### src/rtl/pipe_pkg.sv
// pipe_pkg: shared types and constants for the pipeline hazard sequencer.
//   pipe_state_e   : sequencer FSM state (RUN, MD_BUSY)
//   MEM_TO_DEFAULT : default MEM-wait watchdog limit in cycles (0 disables)
//   WAIT_W, CNT_W  : watchdog counter and performance counter widths
package pipe_pkg;

    typedef enum logic [0:0] {
        RUN     = 1'b0,
        MD_BUSY = 1'b1
    } pipe_state_e;

    localparam int unsigned MEM_TO_DEFAULT = 255;
    localparam int unsigned WAIT_W         = 8;
    localparam int unsigned CNT_W          = 32;

endpackage

### src/rtl/pipe_hazard_ctrl_if.sv
// pipe_hazard_ctrl_if: hazard requests from the pipeline and the resulting
// stall/flush controls, timeout pulse and performance counters.
//   master : pipeline side (drives requests, receives controls)
//   slave  : hazard sequencer side
interface pipe_hazard_ctrl_if;
    import pipe_pkg::*;

    logic             lu_stall;
    logic             ex_redirect;
    logic             md_start;
    logic             md_done;
    logic             dmem_req;
    logic             dmem_ack;
    logic             pc_stall;
    logic             ifid_stall;
    logic             idex_stall;
    logic             exmem_stall;
    logic             ifid_flush;
    logic             idex_flush;
    logic             exmem_flush;
    logic             memwb_flush;
    logic             mem_timeout;
    logic [CNT_W-1:0] stall_cnt;
    logic [CNT_W-1:0] redirect_cnt;

    modport master (
        output lu_stall, ex_redirect, md_start, md_done, dmem_req, dmem_ack,
        input  pc_stall, ifid_stall, idex_stall, exmem_stall,
        input  ifid_flush, idex_flush, exmem_flush, memwb_flush,
        input  mem_timeout, stall_cnt, redirect_cnt
    );

    modport slave (
        input  lu_stall, ex_redirect, md_start, md_done, dmem_req, dmem_ack,
        output pc_stall, ifid_stall, idex_stall, exmem_stall,
        output ifid_flush, idex_flush, exmem_flush, memwb_flush,
        output mem_timeout, stall_cnt, redirect_cnt
    );

endinterface

### src/rtl/pipe_perf_cnt.sv
// pipe_perf_cnt: free-running stall and redirect cycle counters, wrapping
// modulo 2^CNT_W.
//   clk, rst_n    : clock, async active-low reset
//   stall_inc     : count one stall cycle
//   redirect_inc  : count one redirect cycle
//   stall_cnt, redirect_cnt : counter values
module pipe_perf_cnt
    import pipe_pkg::*;
(
    input  logic             clk,
    input  logic             rst_n,
    input  logic             stall_inc,
    input  logic             redirect_inc,
    output logic [CNT_W-1:0] stall_cnt,
    output logic [CNT_W-1:0] redirect_cnt
);

    logic [CNT_W-1:0] stall_cnt_q, stall_cnt_d;
    logic [CNT_W-1:0] redirect_cnt_q, redirect_cnt_d;

    // Next counter values
    always_comb begin
        stall_cnt_d    = stall_cnt_q;
        redirect_cnt_d = redirect_cnt_q;
        if (stall_inc)    stall_cnt_d    = stall_cnt_q + CNT_W'(1);
        if (redirect_inc) redirect_cnt_d = redirect_cnt_q + CNT_W'(1);
    end

    always_ff @(posedge clk or negedge rst_n) begin
        if (!rst_n) begin
            stall_cnt_q    <= '0;
            redirect_cnt_q <= '0;
        end else begin
            stall_cnt_q    <= stall_cnt_d;
            redirect_cnt_q <= redirect_cnt_d;
        end
    end

    assign stall_cnt    = stall_cnt_q;
    assign redirect_cnt = redirect_cnt_q;

endmodule

### src/rtl/pipe_hazard_ctrl.sv
// pipe_hazard_ctrl: resolves load-use, redirect, mul/div and data-memory
// hazards by stage priority (MEM hold > MD hold > redirect > load-use) into
// per-register stall and flush controls, with a MEM-wait watchdog.
//   clk, rst_n : clock, async active-low reset
//   bus        : pipe_hazard_ctrl_if.slave (requests in, controls out)
//   MEM_TO     : watchdog limit in cycles, 0 disables
// Optional feature macro: PIPE_HAZARD_PERF_EN builds the performance
// counters; otherwise stall_cnt/redirect_cnt are tied to zero.
module pipe_hazard_ctrl
    import pipe_pkg::*;
#(
    parameter int unsigned MEM_TO = MEM_TO_DEFAULT
) (
    input  logic               clk,
    input  logic               rst_n,
    pipe_hazard_ctrl_if.slave  bus
);

    localparam bit          TO_EN   = (MEM_TO != 0);
    localparam int unsigned TO_LAST = TO_EN ? MEM_TO - 1 : 0;

    pipe_state_e       state_q, state_d;
    logic              done_q, done_d;
    logic [WAIT_W-1:0] wait_cnt_q, wait_cnt_d;

    logic mem_hold, md_hold, timeout;
    logic pc_stall, ifid_stall, idex_stall, exmem_stall;
    logic ifid_flush, idex_flush, exmem_flush, memwb_flush;

    assign mem_hold = bus.dmem_req & ~bus.dmem_ack;
    // A result already latched in done_q releases MD_BUSY without a new md_done
    assign md_hold  = ((state_q == RUN) & bus.md_start & ~bus.md_done)
                    | ((state_q == MD_BUSY) & ~bus.md_done & ~done_q);
    assign timeout  = mem_hold & TO_EN & (wait_cnt_q == WAIT_W'(TO_LAST));

    // Stall/flush resolution; only the highest-priority source acts
    always_comb begin
        pc_stall    = 1'b0;
        ifid_stall  = 1'b0;
        idex_stall  = 1'b0;
        exmem_stall = 1'b0;
        ifid_flush  = 1'b0;
        idex_flush  = 1'b0;
        exmem_flush = 1'b0;
        memwb_flush = 1'b0;
        if (!rst_n) begin
            ifid_flush  = 1'b1;
            idex_flush  = 1'b1;
            exmem_flush = 1'b1;
            memwb_flush = 1'b1;
        end else if (timeout) begin
            ifid_flush  = 1'b1;
            idex_flush  = 1'b1;
            exmem_flush = 1'b1;
            memwb_flush = 1'b1;
        end else if (mem_hold) begin
            pc_stall    = 1'b1;
            ifid_stall  = 1'b1;
            idex_stall  = 1'b1;
            exmem_stall = 1'b1;
            memwb_flush = 1'b1;
        end else if (md_hold) begin
            pc_stall    = 1'b1;
            ifid_stall  = 1'b1;
            idex_stall  = 1'b1;
            exmem_flush = 1'b1;
        end else if (bus.ex_redirect) begin
            ifid_flush  = 1'b1;
            idex_flush  = 1'b1;
        end else if (bus.lu_stall) begin
            pc_stall    = 1'b1;
            ifid_stall  = 1'b1;
            idex_flush  = 1'b1;
        end
    end

    // FSM, latched md_done and watchdog next state
    always_comb begin
        state_d    = state_q;
        done_d     = done_q;
        wait_cnt_d = mem_hold ? wait_cnt_q + WAIT_W'(1) : '0;
        if (timeout) begin
            state_d    = RUN;
            done_d     = 1'b0;
            wait_cnt_d = '0;
        end else begin
            case (state_q)
                RUN: begin
                    if (bus.md_start & ~bus.md_done & ~mem_hold) state_d = MD_BUSY;
                end
                MD_BUSY: begin
                    if (mem_hold) begin
                        if (bus.md_done) done_d = 1'b1;
                    end else if (bus.md_done | done_q) begin
                        state_d = RUN;
                        done_d  = 1'b0;
                    end
                end
                default: state_d = RUN;
            endcase
        end
    end

    always_ff @(posedge clk or negedge rst_n) begin
        if (!rst_n) begin
            state_q    <= RUN;
            done_q     <= 1'b0;
            wait_cnt_q <= '0;
        end else begin
            state_q    <= state_d;
            done_q     <= done_d;
            wait_cnt_q <= wait_cnt_d;
        end
    end

    assign bus.pc_stall    = pc_stall;
    assign bus.ifid_stall  = ifid_stall;
    assign bus.idex_stall  = idex_stall;
    assign bus.exmem_stall = exmem_stall;
    assign bus.ifid_flush  = ifid_flush;
    assign bus.idex_flush  = idex_flush;
    assign bus.exmem_flush = exmem_flush;
    assign bus.memwb_flush = memwb_flush;
    assign bus.mem_timeout = rst_n & timeout;

`ifdef PIPE_HAZARD_PERF_EN
    // ifid_flush outside reset comes only from a redirect or a timeout
    pipe_perf_cnt u_perf_cnt (
        .clk          (clk),
        .rst_n        (rst_n),
        .stall_inc    (pc_stall),
        .redirect_inc (ifid_flush & rst_n),
        .stall_cnt    (bus.stall_cnt),
        .redirect_cnt (bus.redirect_cnt)
    );
`else
    assign bus.stall_cnt    = '0;
    assign bus.redirect_cnt = '0;
`endif

endmodule

### src/flat_wrapper.sv
// flat-port wrapper written by rule: the top's interface ports become plain ports
module pipe_hazard_ctrl_flat import pipe_pkg::*;
#(
    parameter int unsigned MEM_TO = MEM_TO_DEFAULT
)
  (clk, rst_n, bus_lu_stall, bus_ex_redirect, bus_md_start, bus_md_done, bus_dmem_req, bus_dmem_ack, bus_pc_stall, bus_ifid_stall, bus_idex_stall, bus_exmem_stall, bus_ifid_flush, bus_idex_flush, bus_exmem_flush, bus_memwb_flush, bus_mem_timeout, bus_stall_cnt, bus_redirect_cnt);
  pipe_hazard_ctrl_if bus_i ();
  input  logic clk;
  input  logic rst_n;
  input wire logic [$bits(bus_i.lu_stall)-1:0] bus_lu_stall;
  input wire logic [$bits(bus_i.ex_redirect)-1:0] bus_ex_redirect;
  input wire logic [$bits(bus_i.md_start)-1:0] bus_md_start;
  input wire logic [$bits(bus_i.md_done)-1:0] bus_md_done;
  input wire logic [$bits(bus_i.dmem_req)-1:0] bus_dmem_req;
  input wire logic [$bits(bus_i.dmem_ack)-1:0] bus_dmem_ack;
  output wire logic [$bits(bus_i.pc_stall)-1:0] bus_pc_stall;
  output wire logic [$bits(bus_i.ifid_stall)-1:0] bus_ifid_stall;
  output wire logic [$bits(bus_i.idex_stall)-1:0] bus_idex_stall;
  output wire logic [$bits(bus_i.exmem_stall)-1:0] bus_exmem_stall;
  output wire logic [$bits(bus_i.ifid_flush)-1:0] bus_ifid_flush;
  output wire logic [$bits(bus_i.idex_flush)-1:0] bus_idex_flush;
  output wire logic [$bits(bus_i.exmem_flush)-1:0] bus_exmem_flush;
  output wire logic [$bits(bus_i.memwb_flush)-1:0] bus_memwb_flush;
  output wire logic [$bits(bus_i.mem_timeout)-1:0] bus_mem_timeout;
  output wire logic [$bits(bus_i.stall_cnt)-1:0] bus_stall_cnt;
  output wire logic [$bits(bus_i.redirect_cnt)-1:0] bus_redirect_cnt;
  assign bus_i.lu_stall = bus_lu_stall;
  assign bus_i.ex_redirect = bus_ex_redirect;
  assign bus_i.md_start = bus_md_start;
  assign bus_i.md_done = bus_md_done;
  assign bus_i.dmem_req = bus_dmem_req;
  assign bus_i.dmem_ack = bus_dmem_ack;
  assign bus_pc_stall = bus_i.pc_stall;
  assign bus_ifid_stall = bus_i.ifid_stall;
  assign bus_idex_stall = bus_i.idex_stall;
  assign bus_exmem_stall = bus_i.exmem_stall;
  assign bus_ifid_flush = bus_i.ifid_flush;
  assign bus_idex_flush = bus_i.idex_flush;
  assign bus_exmem_flush = bus_i.exmem_flush;
  assign bus_memwb_flush = bus_i.memwb_flush;
  assign bus_mem_timeout = bus_i.mem_timeout;
  assign bus_stall_cnt = bus_i.stall_cnt;
  assign bus_redirect_cnt = bus_i.redirect_cnt;
  pipe_hazard_ctrl #(.MEM_TO(MEM_TO)) u_core (.clk(clk), .rst_n(rst_n), .bus(bus_i));
endmodule
### config.mk
export PLATFORM = ihp-sg13g2
export DESIGN_NAME = pipe_hazard_ctrl_flat
export DESIGN_NICKNAME = d
export VERILOG_FILES = /design/src/rtl/pipe_pkg.sv /design/src/rtl/pipe_hazard_ctrl_if.sv /design/src/rtl/pipe_perf_cnt.sv /design/src/rtl/pipe_hazard_ctrl.sv /design/src/flat_wrapper.sv
export SDC_FILE = /design/constraint.sdc
export NUM_CORES = 1
export LEC_CHECK = 0
export ABC_CLOCK_PERIOD_IN_PS = 3100
export BUFFER_PORTS_ARGS = -buffer_cell sg13g2_buf_4
export CAP_MARGIN = 20
export CORE_MARGIN = 22
export CORE_UTILIZATION = 40
export DETAILED_ROUTE_END_ITERATION = 6
export HOLD_SLACK_MARGIN = 0.08
export PLACE_DENSITY = 0.78
export SYNTH_ARGS = -nofsm -noshare
export SYNTH_HDL_FRONTEND = slang
export SYNTH_SLANG_ARGS = --single-unit
### constraint.sdc
create_clock -name clk -period 3.1 [get_ports clk]
set_clock_uncertainty 0.2 [all_clocks]
set_input_delay 0.31 -clock clk [delete_from_list [all_inputs] [get_ports clk]]
set_output_delay 0.31 -clock clk [all_outputs]
set_load 0.01 [all_outputs]
# Word level (Yosys, flattened, before mapping)

Index checks and enable logic that the tools add are counted.

Muxes and demuxes: 40
Eq/ne operators: 2
Reductions and logical operators: 3
Bitwise gates (word level): 16
Add/subtract/negate cells: 1

Operator list:

| cell                                                          | count |
|---|---|
| 1-bit two-way mux                                             | 37 |
| 8-bit two-way mux                                             | 2 |
| 1-bit AND                                                     | 9 |
| 8-bit by 1-bit adder with 8-bit output, second input constant | 1 |
| 8-bit == test, second input constant                          | 1 |
| 1-bit inverter                                                | 5 |
| 3-bit inequality test, second input constant                  | 1 |
| 3-bit AND reduction                                           | 1 |
| 3-bit nonzero test                                            | 1 |
| 1-bit OR                                                      | 2 |
| 1-bit case mux with 2 select lines                            | 1 |
| 2-bit nonzero test                                            | 1 |

Output and inout port bits: 73
Bits in registers: 10

# Longest topological paths before layout

Gate-level depths: netlist (run 1).

Word-level depth: 8
Mapped depth: 5
Depth with buffers taken out: 4

# Worst setup path after synthesis (run 1)

OpenSTA, ideal clock, no wires.

Path kind: flip-flop to output port
From: register u_core.wait_cnt_q[1]
To: output port bus_pc_stall
Data required time: 2.590 ns
Arrival time: 0.950 ns
Setup slack: 1.640 ns
Cell stages (with the launch flop): 6
Buffers on the path: 1
Path through: dfrbpq_1 and4_2 nand3_1 nand2_1 a21oi_1 buf_1

Cells in the longest elaborated chain, start to end: 4

RTL lines:

| what                            | RTL line                | RTL |
|---|---|---|
| start, declared                 | pipe_hazard_ctrl.sv:24  | `logic [WAIT_W-1:0] wait_cnt_q, wait_cnt_d;` |
| start signal, assigned          | pipe_hazard_ctrl.sv:112 | `wait_cnt_q <= wait_cnt_d;` |
| 8-bit == test                   | pipe_hazard_ctrl.sv:34  | `assign timeout = mem_hold & TO_EN & (wait_cnt_q == WAIT_W'(TO_LAST));` |
| 1-bit AND                       | pipe_hazard_ctrl.sv:34  |  |
| 1-bit two-way mux (2 in series) | --                      |  |
| end, declared                   | flat_wrapper.sv:16      | `output wire logic [$bits(bus_i.pc_stall)-1:0] bus_pc_stall;` |

Every way passes these cells.

# Final worst setup path (run 1)

From: register u_core.wait_cnt_q[3]
To: output port bus_ifid_stall

Cells in the longest elaborated chain, start to end: 4

RTL lines:

| what              | RTL line               | RTL |
|---|---|---|
| 8-bit == test     | pipe_hazard_ctrl.sv:34 |  |
| 1-bit AND         | pipe_hazard_ctrl.sv:34 |  |
| 1-bit two-way mux | pipe_hazard_ctrl.sv:51 | `end else if (timeout) begin` |
| 1-bit two-way mux | pipe_hazard_ctrl.sv:46 | `if (!rst_n) begin` |
| end, declared     | flat_wrapper.sv:17     | `output wire logic [$bits(bus_i.ifid_stall)-1:0] bus_ifid_stall;` |

Every way passes these cells.

==> results.md, run 1 <==
- Status: finished clean
- Later-pin clock latency in the skew report: 160 ps
- Cell Area, Synth: 0.00163 mm^2
- Reg2reg path depth: 4
- Worst min path class: input pin to register
- Setup slack after layout: around 1300 ps
- # hold bufs at CTS: 0
- Worst path required time: ~2600 ps
- First DRT Iteration DRCs: 26
- Leading area contributor after synthesis: dfrbpq_1
- Top Ports: 81
- Fmax: 567 MHz
- Clock sink total: 10
- Worst setup EP type: output pin
- DRT Pass-1 Iters: 4
- ANT nets after route: 0
- Core Area: 0.00383 mm^2
- Capture point of the worst reg-to-reg path: u_core.wait_cnt_q[2]
- Unrepaired setup endpoints after global routing: false
- Post_cts resized: 0
- Pin count of the biggest net entering global routing: 9
- Wire per inst: 24.5 um
- CTS Buf Count: 3
- Fill cells: 250
- Depth of the CTS H-tree: 1
- Overflow after GRT: 0
- Vias in the first global route: around 760
- Clock slew at reported path FFs: about 60 ps
- Ys Warns: 1
- Cell with the most instances after synthesis: buf_1
- Die H: 108 um
- Synth cell count leaders: buf_1, dfrbpq_1, nor2_1, a21oi_1
- Port Buffers: 16
- Power per cell area: 154 mW/mm^2
- Crit share post-route: 56.9%
- Seq/Total Area, Yosys: 30.1%
- P_leak: 124 nW
- Initial core utilization: 42.5%
- CP Launch Type: register
- Max_cap viols: 0
- Global-route wire length before repair: 5500 um
- Max-fanout violation count: 0
- Initial antenna violation count: 0
- Final Critical Period: ~1800 ps
- Flop2flop setup slack: between 1500 and 2000 ps
- Worst r2r src: u_core.wait_cnt_q[3]
- Post-DP HPWL: 3530 um
- Worst Setup EP: bus_ifid_stall
- Total Neg Setup Slack: 0 ps
- Worst hold path depth: 3
- Worst EP arrival: 1250 ps
- Hold Vio Cnt, Final: 0
- Syn Inst Count: approximately 150
- Endpoints failing setup: 0
- CTS root buf: buf_2
- Die ar.: 0.0116 mm^2
- Via count: between 700 and 800
- # DRC: 0
- Post-CTS Setup Bufs: 0
- Vias/cell: 4.32
- CP Class: register to output pin
- Slew headroom: 87.4%
- Pre-CTS setup slack: 1450 ps
- Flops & latches, synth: 10
- Nets@finish: 173
- CTS tree: built
- Tap Count: 0
- Share of cells above drive strength 1: 13.5%
- CTS Buffer Depth: 2
- Largest cells by area after synthesis: dfrbpq_1, buf_1, nor2_1
- Gpl congestion: between 0.5 and 0.6
- Die Width: 108 um
- Routed wire length: between 3000 and 4000 um
- Distinct cells, synth: 25
- Pins Over Slew Limit: 0
- Post-synth top area share: 30.1%
- Crit path max fanout: 6
- Worst-Margin Slew: 316 ps
- VDD IR max: approximately 1.2 mV
- Row cnt: 16
- Final non-filler cell area: 0.00188 mm^2
- Dpl cell area: 0.00185 mm^2
- Area grow syn2layout: 15.5%
- Avg Inst Size Synth: around 11 um^2
- Worst Setup SP: u_core.wait_cnt_q[3]
- # diodes: 0
- Ys flop type: dfrbpq_1
- Gr usage total: 4.64%
[per-layer routing]
layer / GRT usage, % / routed length (um)
Metal2: 11.9 / 2180
Metal4: 0 / 69
Metal5: 0 / 2
Metal3: 7.28 / 1750
[area by class of cell]
cell class,count,area [um^2],share of cell area [%]
multi-input cells,62,619,32.9
flip-flops and latches,10,490,26.0
tie cells,64,464,24.7
repair buffers,19,254,13.5
clock buffers,3,27.2,1.45
inverters,5,27.2,1.45
[where the power goes]
group          switching [mW]  internal, mW  total, mW
combinational          0.0379        0.0220     0.0599
sequential            0.00435         0.181      0.185
clock                  0.0255        0.0192     0.0448
[placed cells by master (no fill, tap or decap), types with 3 or more instances in the layout]
master	instances
tielo	64
buf_4	16
dfrbpq_1	10
nor2_1	9
a21oi_1	6
inv_1	5
nand2_1	5
nand3_1	5
nand4_1	4
o21ai_1	4
nand2b_1	4
nand3b_1	4
and2_1	3
a221oi_1	3
nor2b_1	3
buf_2	3
buf_1	3
[stage by stage]
stage | cells | hold slack, ps | power, mW | utilization, %
after CTS | 163 | 130 | 0.287 | 49.1
after floorplan | 208 | 101 | 0.238 | -
after global placement | 160 | 117 | 0.243 | 48.4
after detailed placement | 160 | 131 | 0.244 | 48.4
final | 163 | 137 | 0.290 | 49.1
after global routing | 163 | 128 | 0.305 | 49.1
[worst max-delay path, cell delays in order (launching register included)]
cell	delay (ps)
dfrbpq_1	240
and4_2	240
nand3_1	240
nand2_1	150
a21oi_1	120
buf_4	100
[worst min path at each step]
stage | startpoint | endpoint
floorplan | u_core.wait_cnt_q[4] | u_core.wait_cnt_q[4]
global placement | u_core.wait_cnt_q[6] | u_core.wait_cnt_q[6]
detailed placement | u_core.wait_cnt_q[4] | u_core.wait_cnt_q[4]
CTS | bus_md_start | u_core.state_q
global route | rst_n | u_core.state_q
finish | bus_md_start | u_core.state_q
[flip-flops by register name, summed over array words and instances (netlist names)]
name / cells
u_core.state_q: 1
u_core.wait_cnt_q: 8
u_core.done_q: 1
[logic make-up (layout without fill, tap and decap cells)]
group	count (synthesis)	in the layout	synth area share [%]
simple gates	42	42	23.7
other cells	1	64	0.445
buf+inv	72	27	31.5
xor+xnor	2	2	1.78
mux	1	1	1.11
compound gates	17	17	11.4
flops	10	10	30.1
Note: power is estimated with default switching activity, not from simulation.
==> inputs of run 2 (changes only) <==
- ABC_CLOCK_PERIOD_IN_PS: 3100 -> 1700
- clock period: 3.1 -> 1.7 ns (I/O delays scaled with it)
==> run 2 against run 1 <==
First-iteration DRC count rose to 3.0 times the previous value. Final area up 6.2%. Setup slack lost 1300 ps. Total power is 88% higher. Flip-flop and latch count did not move. Non-clock buffer count up 9. Utilization grew 3.0 points. Die area stayed put. Register-to-register slack worse by 1400 ps. Hold slack got worse by 58 ps. Critical path type is now input pin to register.
==> results.md, run 2 (synthesis results as in run 1) <==
- Top reg by flops: u_core.wait_cnt_q
- CP Launch Type: input pin
- Most common cell after layout, fill and taps aside: tielo
- Depth of the CTS H-tree: 1 (unchanged)
- Worst setup EP type: register
- CTS root buf: buf_2
- CTS Buffer Depth: 2 (unchanged)
- CTS Buf Count: 3 (unchanged)
- Worst path required time: 1530 ps (-1060 ps)
- ANT nets after route: 0 (unchanged)
- Hold Vio Cnt, Final: 0 (unchanged)
- Slew headroom: 90.9% (+3.5 points)
- Nets@finish: 182 (+5.2%)
- First DRT Iteration DRCs: 78 (+200%)
- Via count: 749 (+6.4%)
- Die Width: 108 um (unchanged)
- Later-pin clock latency in the skew report: 160 ps (about the same)
- Final Critical Period: between 1500 and 2000 ps
- Clock Power Share: 14.8% (-0.6 points)
- Share of cells above drive strength 1: 15.1% (+1.6 points)
- Reg power frac: 62.3% (-1.6 points)
- Die ar.: 0.0116 mm^2 (unchanged)
- DRT Pass-1 Iters: 4 (unchanged)
- Vias/cell: 4.35 (+0.83%)
- Worst min path class: input pin to register
- Sw Pwr: 129 uW (+90%)
- Initial core utilization: 42.5% (unchanged)
- Int Pwr: 416 uW (+87%)
- Setup slack after layout: 59.0 ps (-1280 ps)
- Worst-Margin Slew: 228 ps (-87.9 ps)
- Status: finished clean
- Core Area: 0.00383 mm^2 (unchanged)
- Dpl cell area: 0.00187 mm^2 (+0.78%)
- Routed wire length: 4360 um (+9.1%)
- # diodes: 0 (unchanged)
- Pins Over Slew Limit: 0 (unchanged)
- CP Class: input pin to register
- Top Ports: 81 (unchanged)
- Power per cell area: 273 mW/mm^2 (+77%)
- Endpoints failing setup: 0 (unchanged)
- Max FFs per register: 8 (unchanged)
- Initial antenna violation count: 0 (unchanged)
- Crit path max fanout: 8 (+2)
- Sw Ratio: 23.6% (+0.26 points)
- Fmax: 609 MHz
- P_leak: 121 nW (-1.8%)
- Combinational share of power: 22.9% (+2.3 points)
- Clock sink total: 10 (unchanged)
- # DRC: 0 (unchanged)
- Max-fanout violation count: 0 (unchanged)
- Top Registers: u_core.wait_cnt_q x8, u_core.done_q x1, u_core.state_q x1
- Area grow syn2layout: 22.6%
- Pre-CTS setup slack: 273 ps (-1180 ps)
- Tap Count: 0 (unchanged)
- Vias in the first global route: 789 (+3.7%)
- CTS tree: built
- Gpl congestion: 0.602 (+1.5%)
- Wire per inst: 25.4 um (+3.4%)
- Most frequent cells in the layout: tielo, buf_4, dfrbpq_1, nor2_1, a21oi_1
- Row cnt: 16 (unchanged)
- Post-DP HPWL: 3690 um (+4.5%)
- Port Buffers: 16 (unchanged)
- Max_cap viols: 0 (unchanged)
- Worst EP arrival: 1470 ps (+220 ps)
- Die H: 108 um (unchanged)
- Pin count of the biggest net entering global routing: 9 (unchanged)
- Final non-filler cell area: 0.00200 mm^2 (+6.2%)
- Global-route wire length before repair: 6020 um (+9.4%)
- Clock slew at reported path FFs: 50 ps (about the same)
- VDD IR max: 3.47 mV (+190%)
- Overflow after GRT: 0 (unchanged)
- Finished Layout Cells: 172 (+5.5%)
- Crit share post-route: a little under 100%
- Placed cell count: 162 (+1.3%)
- Gr usage total: 5.15% (+0.51 points)
[run 2: cell type report]
| type | count | area (um^2) |
|---|---|---|
| Clock buffer | 3 | 27.2 |
| Fill cell | 236 | 1830 |
| Inverter | 5 | 27.2 |
| Multi-Input combinational cell | 62 | 622 |
| Sequential cell | 10 | 490 |
| Tie cell | 64 | 464 |
| Timing Repair Buffer | 28 | 367 |
[run 2: path summary, 6_finish.rpt]
| path | startpoint | endpoint | cells past startpoint | slack (ps) |
|---|---|---|---|---|
| min in group asynchronous | rst_n | u_core.wait_cnt_q[2] | 2 | 190 |
| max reg2reg | u_core.state_q | u_core.state_q | 4 | 470 |
| max in group asynchronous | rst_n | u_core.wait_cnt_q[6] | 3 | 870 |
| max | bus_dmem_ack | u_core.state_q | 8 | 60 |
| min reg2reg | u_core.wait_cnt_q[5] | u_core.wait_cnt_q[5] | 2 | 150 |
| min | bus_dmem_req | u_core.wait_cnt_q[0] | 4 | 80 |
[run 2: per-layer routing]
layer,wire length [um],GRT usage [%],up-vias
Metal4,37,0,0
Metal2,2510,13.7,329
Metal1,-,-,408
Metal5,0,0,-
Metal3,1810,7.70,12
[run 2: through the flow]
step	power [mW]	hold WS (ps)	TNS, ps	util (%)
after floorplan	0.434	67.0	0	-
after detailed placement	0.447	131	0	48.8
after global routing	0.572	85.4	-0.0308	52.1
after global placement	0.445	120	0	48.8
after CTS	0.535	107	0	51.2
final	0.545	78.4	0	52.1
[run 2: power groups by stage]
stage	clock, mW	sequential, mW	combinational (mW)
after floorplan	0	0.341	0.0934
after global placement	0	0.344	0.101
after detailed placement	0	0.344	0.103
after CTS	0.0841	0.338	0.112
after global routing	0.0936	0.340	0.138
final	0.0807	0.340	0.125
[run 2: worst max-delay path, stage by stage]
cell	delay, ps
dlygate4sd3_1	370
buf_4	80
nand2b_1	110
buf_2	130
o21ai_1	50
a22oi_1	90
dlygate4sd3_1	390
nor2_1	80
[run 2: timing repair]
| action | in CTS | in global routing |
|---|---|---|
| endpoints found under the setup margin | 0 | 7 |
| hold buffers | 4 | 0 |
| hold endpoints to repair | 3 | 0 |
| resized for setup | 0 | 2 |
| setup buffers | 0 | 3 |
==> inputs of run 3 (changes only) <==
- GPL_TIMING_DRIVEN: not set -> 0
==> run 3 against run 2 <==
Non-clock buffer count up 66. Largest power group unchanged. Sequential power hardly changed. Global-route usage up 0.25 points. Final area increased by 23%. Flip-flop and latch count unchanged. Maximum frequency is 0.76% higher. Largest cell class is now buffers. Combinational power up 24%. Wire length rose by 5.5%. Hold slack better by 39 ps.
==> results.md, run 3 (synthesis results as in run 1) <==
- Die H: 108 um (unchanged)
- CTS Buf Count: 3 (unchanged)
- Port Buffers: 16 (unchanged)
- CP max stage delay: 390 ps (about the same)
- # DRC: 0 (unchanged)
- Power, Total: 574 uW (+5.4%)
- Endpoints failing setup: 0 (unchanged)
- Final Util: 64.2% (+12 points)
- Vias in the first global route: 932 (+18%)
- Worst EP arrival: 1470 ps (about the same)
- VDD IR max: 1.26 mV (-64%)
- Vias/cell: 3.90 (-10%)
- Top reg by flops: u_core.wait_cnt_q
- Most common cell after layout, fill and taps aside: buf_1
- Reg power frac: 58.9% (-3.4 points)
- Top Ports: 81 (unchanged)
- Crit-path slowest cell: dlygate4sd3_1
- CTS Buffer Depth: 2 (unchanged)
- Wire per inst: 19.3 um (-24%)
- Area grow syn2layout: 50.9%
- ANT nets after route: 0 (unchanged)
- Crit path max fanout: 8 (unchanged)
- Max FFs per register: 8 (unchanged)
- Global-route wire length before repair: 6490 um (+7.8%)
- Final Critical Period: 1630 ps (-12.4 ps)
- Max-fanout violation count: 0 (unchanged)
- Worst setup EP type: register
- Worst-Margin Slew: 334 ps (+107 ps)
- Clock Power Share: 14.2% (-0.6 points)
- Combinational share of power: 26.9% (+4.0 points)
- Worst path required time: 1540 ps (about the same)
- Max_cap viols: 0 (unchanged)
- Row cnt: 16 (unchanged)
- Sw Ratio: 23.7% (+0.15 points)
- Worst path bufs/invs: 5 (+1)
- Placed cell count: 228 (+41%)
- Die ar.: 0.0116 mm^2 (unchanged)
- Slew headroom: 86.7% (-4.3 points)
- Routed wire length: 4610 um (+5.5%)
- Core Area: 0.00383 mm^2 (unchanged)
- DRT Pass-1 Iters: 4 (unchanged)
- Top Registers: u_core.wait_cnt_q x8, u_core.done_q x1, u_core.state_q x1
- # diodes: 0 (unchanged)
- Later-pin clock latency in the skew report: 160 ps (about the same)
- Clock slew at reported path FFs: 60 ps (about the same)
- Gpl congestion: 0.598 (-0.75%)
- Status: finished clean
- Dpl cell area: 0.00235 mm^2 (+26%)
- CTS tree: built
- Depth of the CTS H-tree: 1 (unchanged)
- Crit share post-route: 95.8% (-0.73 points)
- Worst min path class: input pin to register
- Nets@finish: 248 (+36%)
- Sw Pwr: 136 uW (+6.1%)
- Clock sink total: 10 (unchanged)
- Final non-filler cell area: 0.00246 mm^2 (+23%)
- Finished Layout Cells: 238 (+38%)
- Most frequent cells in the layout: buf_1, tielo, buf_4, dfrbpq_1, nor2_1
- Gr usage total: 5.40% (+0.25 points)
- First DRT Iteration DRCs: 73 (-6.4%)
- Fmax: 614 MHz (+0.76%)
- Post-DP HPWL: 3970 um (+7.6%)
- CP most frequent cell: dlygate4sd3_1
- Worst path cell trace: buf_4 -> dlygate4sd3_1 -> nand2b_1 -> buf_1 -> buf_2 -> o21ai_1 -> a22oi_1 -> dlygate4sd3_1 -> nor2_1
- Via count: 929 (+24%)
- Overflow after GRT: 0 (unchanged)
- CTS root buf: buf_2
- Die Width: 108 um (unchanged)
- Power per cell area: 234 mW/mm^2 (-14%)
- Initial antenna violation count: 0 (unchanged)
- CP delay by family, top: buffers and inverters
- CP Launch Type: input pin
- P_leak: 93.5 nW (-23%)
- Tap Count: 0 (unchanged)
- Pin count of the biggest net entering global routing: 9 (unchanged)
- Share of cells above drive strength 1: 9.66% (-5.5 points)
- Total Neg Setup Slack: 0 ps (unchanged)
- Hold Vio Cnt, Final: 0 (unchanged)
- CP Class: input pin to register
- Int Pwr: 438 uW (+5.2%)
- Pins Over Slew Limit: 0 (unchanged)
- Initial core utilization: 42.5% (unchanged)
run 3: changes by cell type in the layout (fill, tap and decap cells not counted), sizes merged:
cell  previous run  this run
buf             27        93
run 3: per-layer routing:
| layer | vias up | global-route usage, % | routed length, um |
|---|---|---|---|
| Metal1 | 541 | - | - |
| Metal2 | 375 | 13.5 | 2570 |
| Metal3 | 13 | 8.74 | 1980 |
| Metal4 | 0 | 0 | 60 |
| Metal5 | - | 0 | 0 |
run 3: final cells by class:
type	instances	area, um^2
plain buffers	67	486
clock buffers	3	27.2
fillers	222	1370
inverters	5	27.2
multi-input cells	62	619
flip-flops and latches	10	490
tie cells	64	464
repair buffers	27	345
run 3: repair_timing:
action                                 in CTS  in global routing
gates resized for setup                     0                  1
hold buffers                                4                  0
setup buffers                               0                  4
setup endpoints to repair                   0                  6
endpoints found under the hold margin       3                  0
run 3: worst paths after layout:
kind                                      start                   end  cells after the start  slack, ps
max                                bus_dmem_req        u_core.state_q                      9         70
min                                bus_dmem_ack  u_core.wait_cnt_q[0]                      4        120
max reg2reg                u_core.wait_cnt_q[1]         u_core.done_q                      5        450
min reg2reg                u_core.wait_cnt_q[6]  u_core.wait_cnt_q[6]                      2        150
max in group asynchronous                 rst_n  u_core.wait_cnt_q[6]                      2       1050
min in group asynchronous                 rst_n  u_core.wait_cnt_q[2]                      2        160
run 3: worst reg2reg max path: stages, from the launching register on:
cell and delay [ps]:
dfrbpq_1 260, and4_2 250, nand3_1 170, buf_1 130, nand4_1 50, nand3_1 80
run 3: power groups by stage:
stage | Clock [mW] | Sequential [mW] | Combinational [mW]
after global routing | 0.0974 | 0.338 | 0.174
after global placement | 0 | 0.343 | 0.130
after CTS | 0.0847 | 0.338 | 0.142
final | 0.0817 | 0.338 | 0.155
after floorplan | 0 | 0.341 | 0.0934
after detailed placement | 0 | 0.343 | 0.134
run 3: per-stage QoR:
| step | hold slack (ps) | worst slack, ps |
|---|---|---|
| CTS | 111 | 2.60 |
| floorplan | 67.0 | 380 |
| finish | 118 | 71.5 |
| global placement | 119 | 214 |
| global route | 127 | -17.1 |
| detailed placement | 131 | 196 |
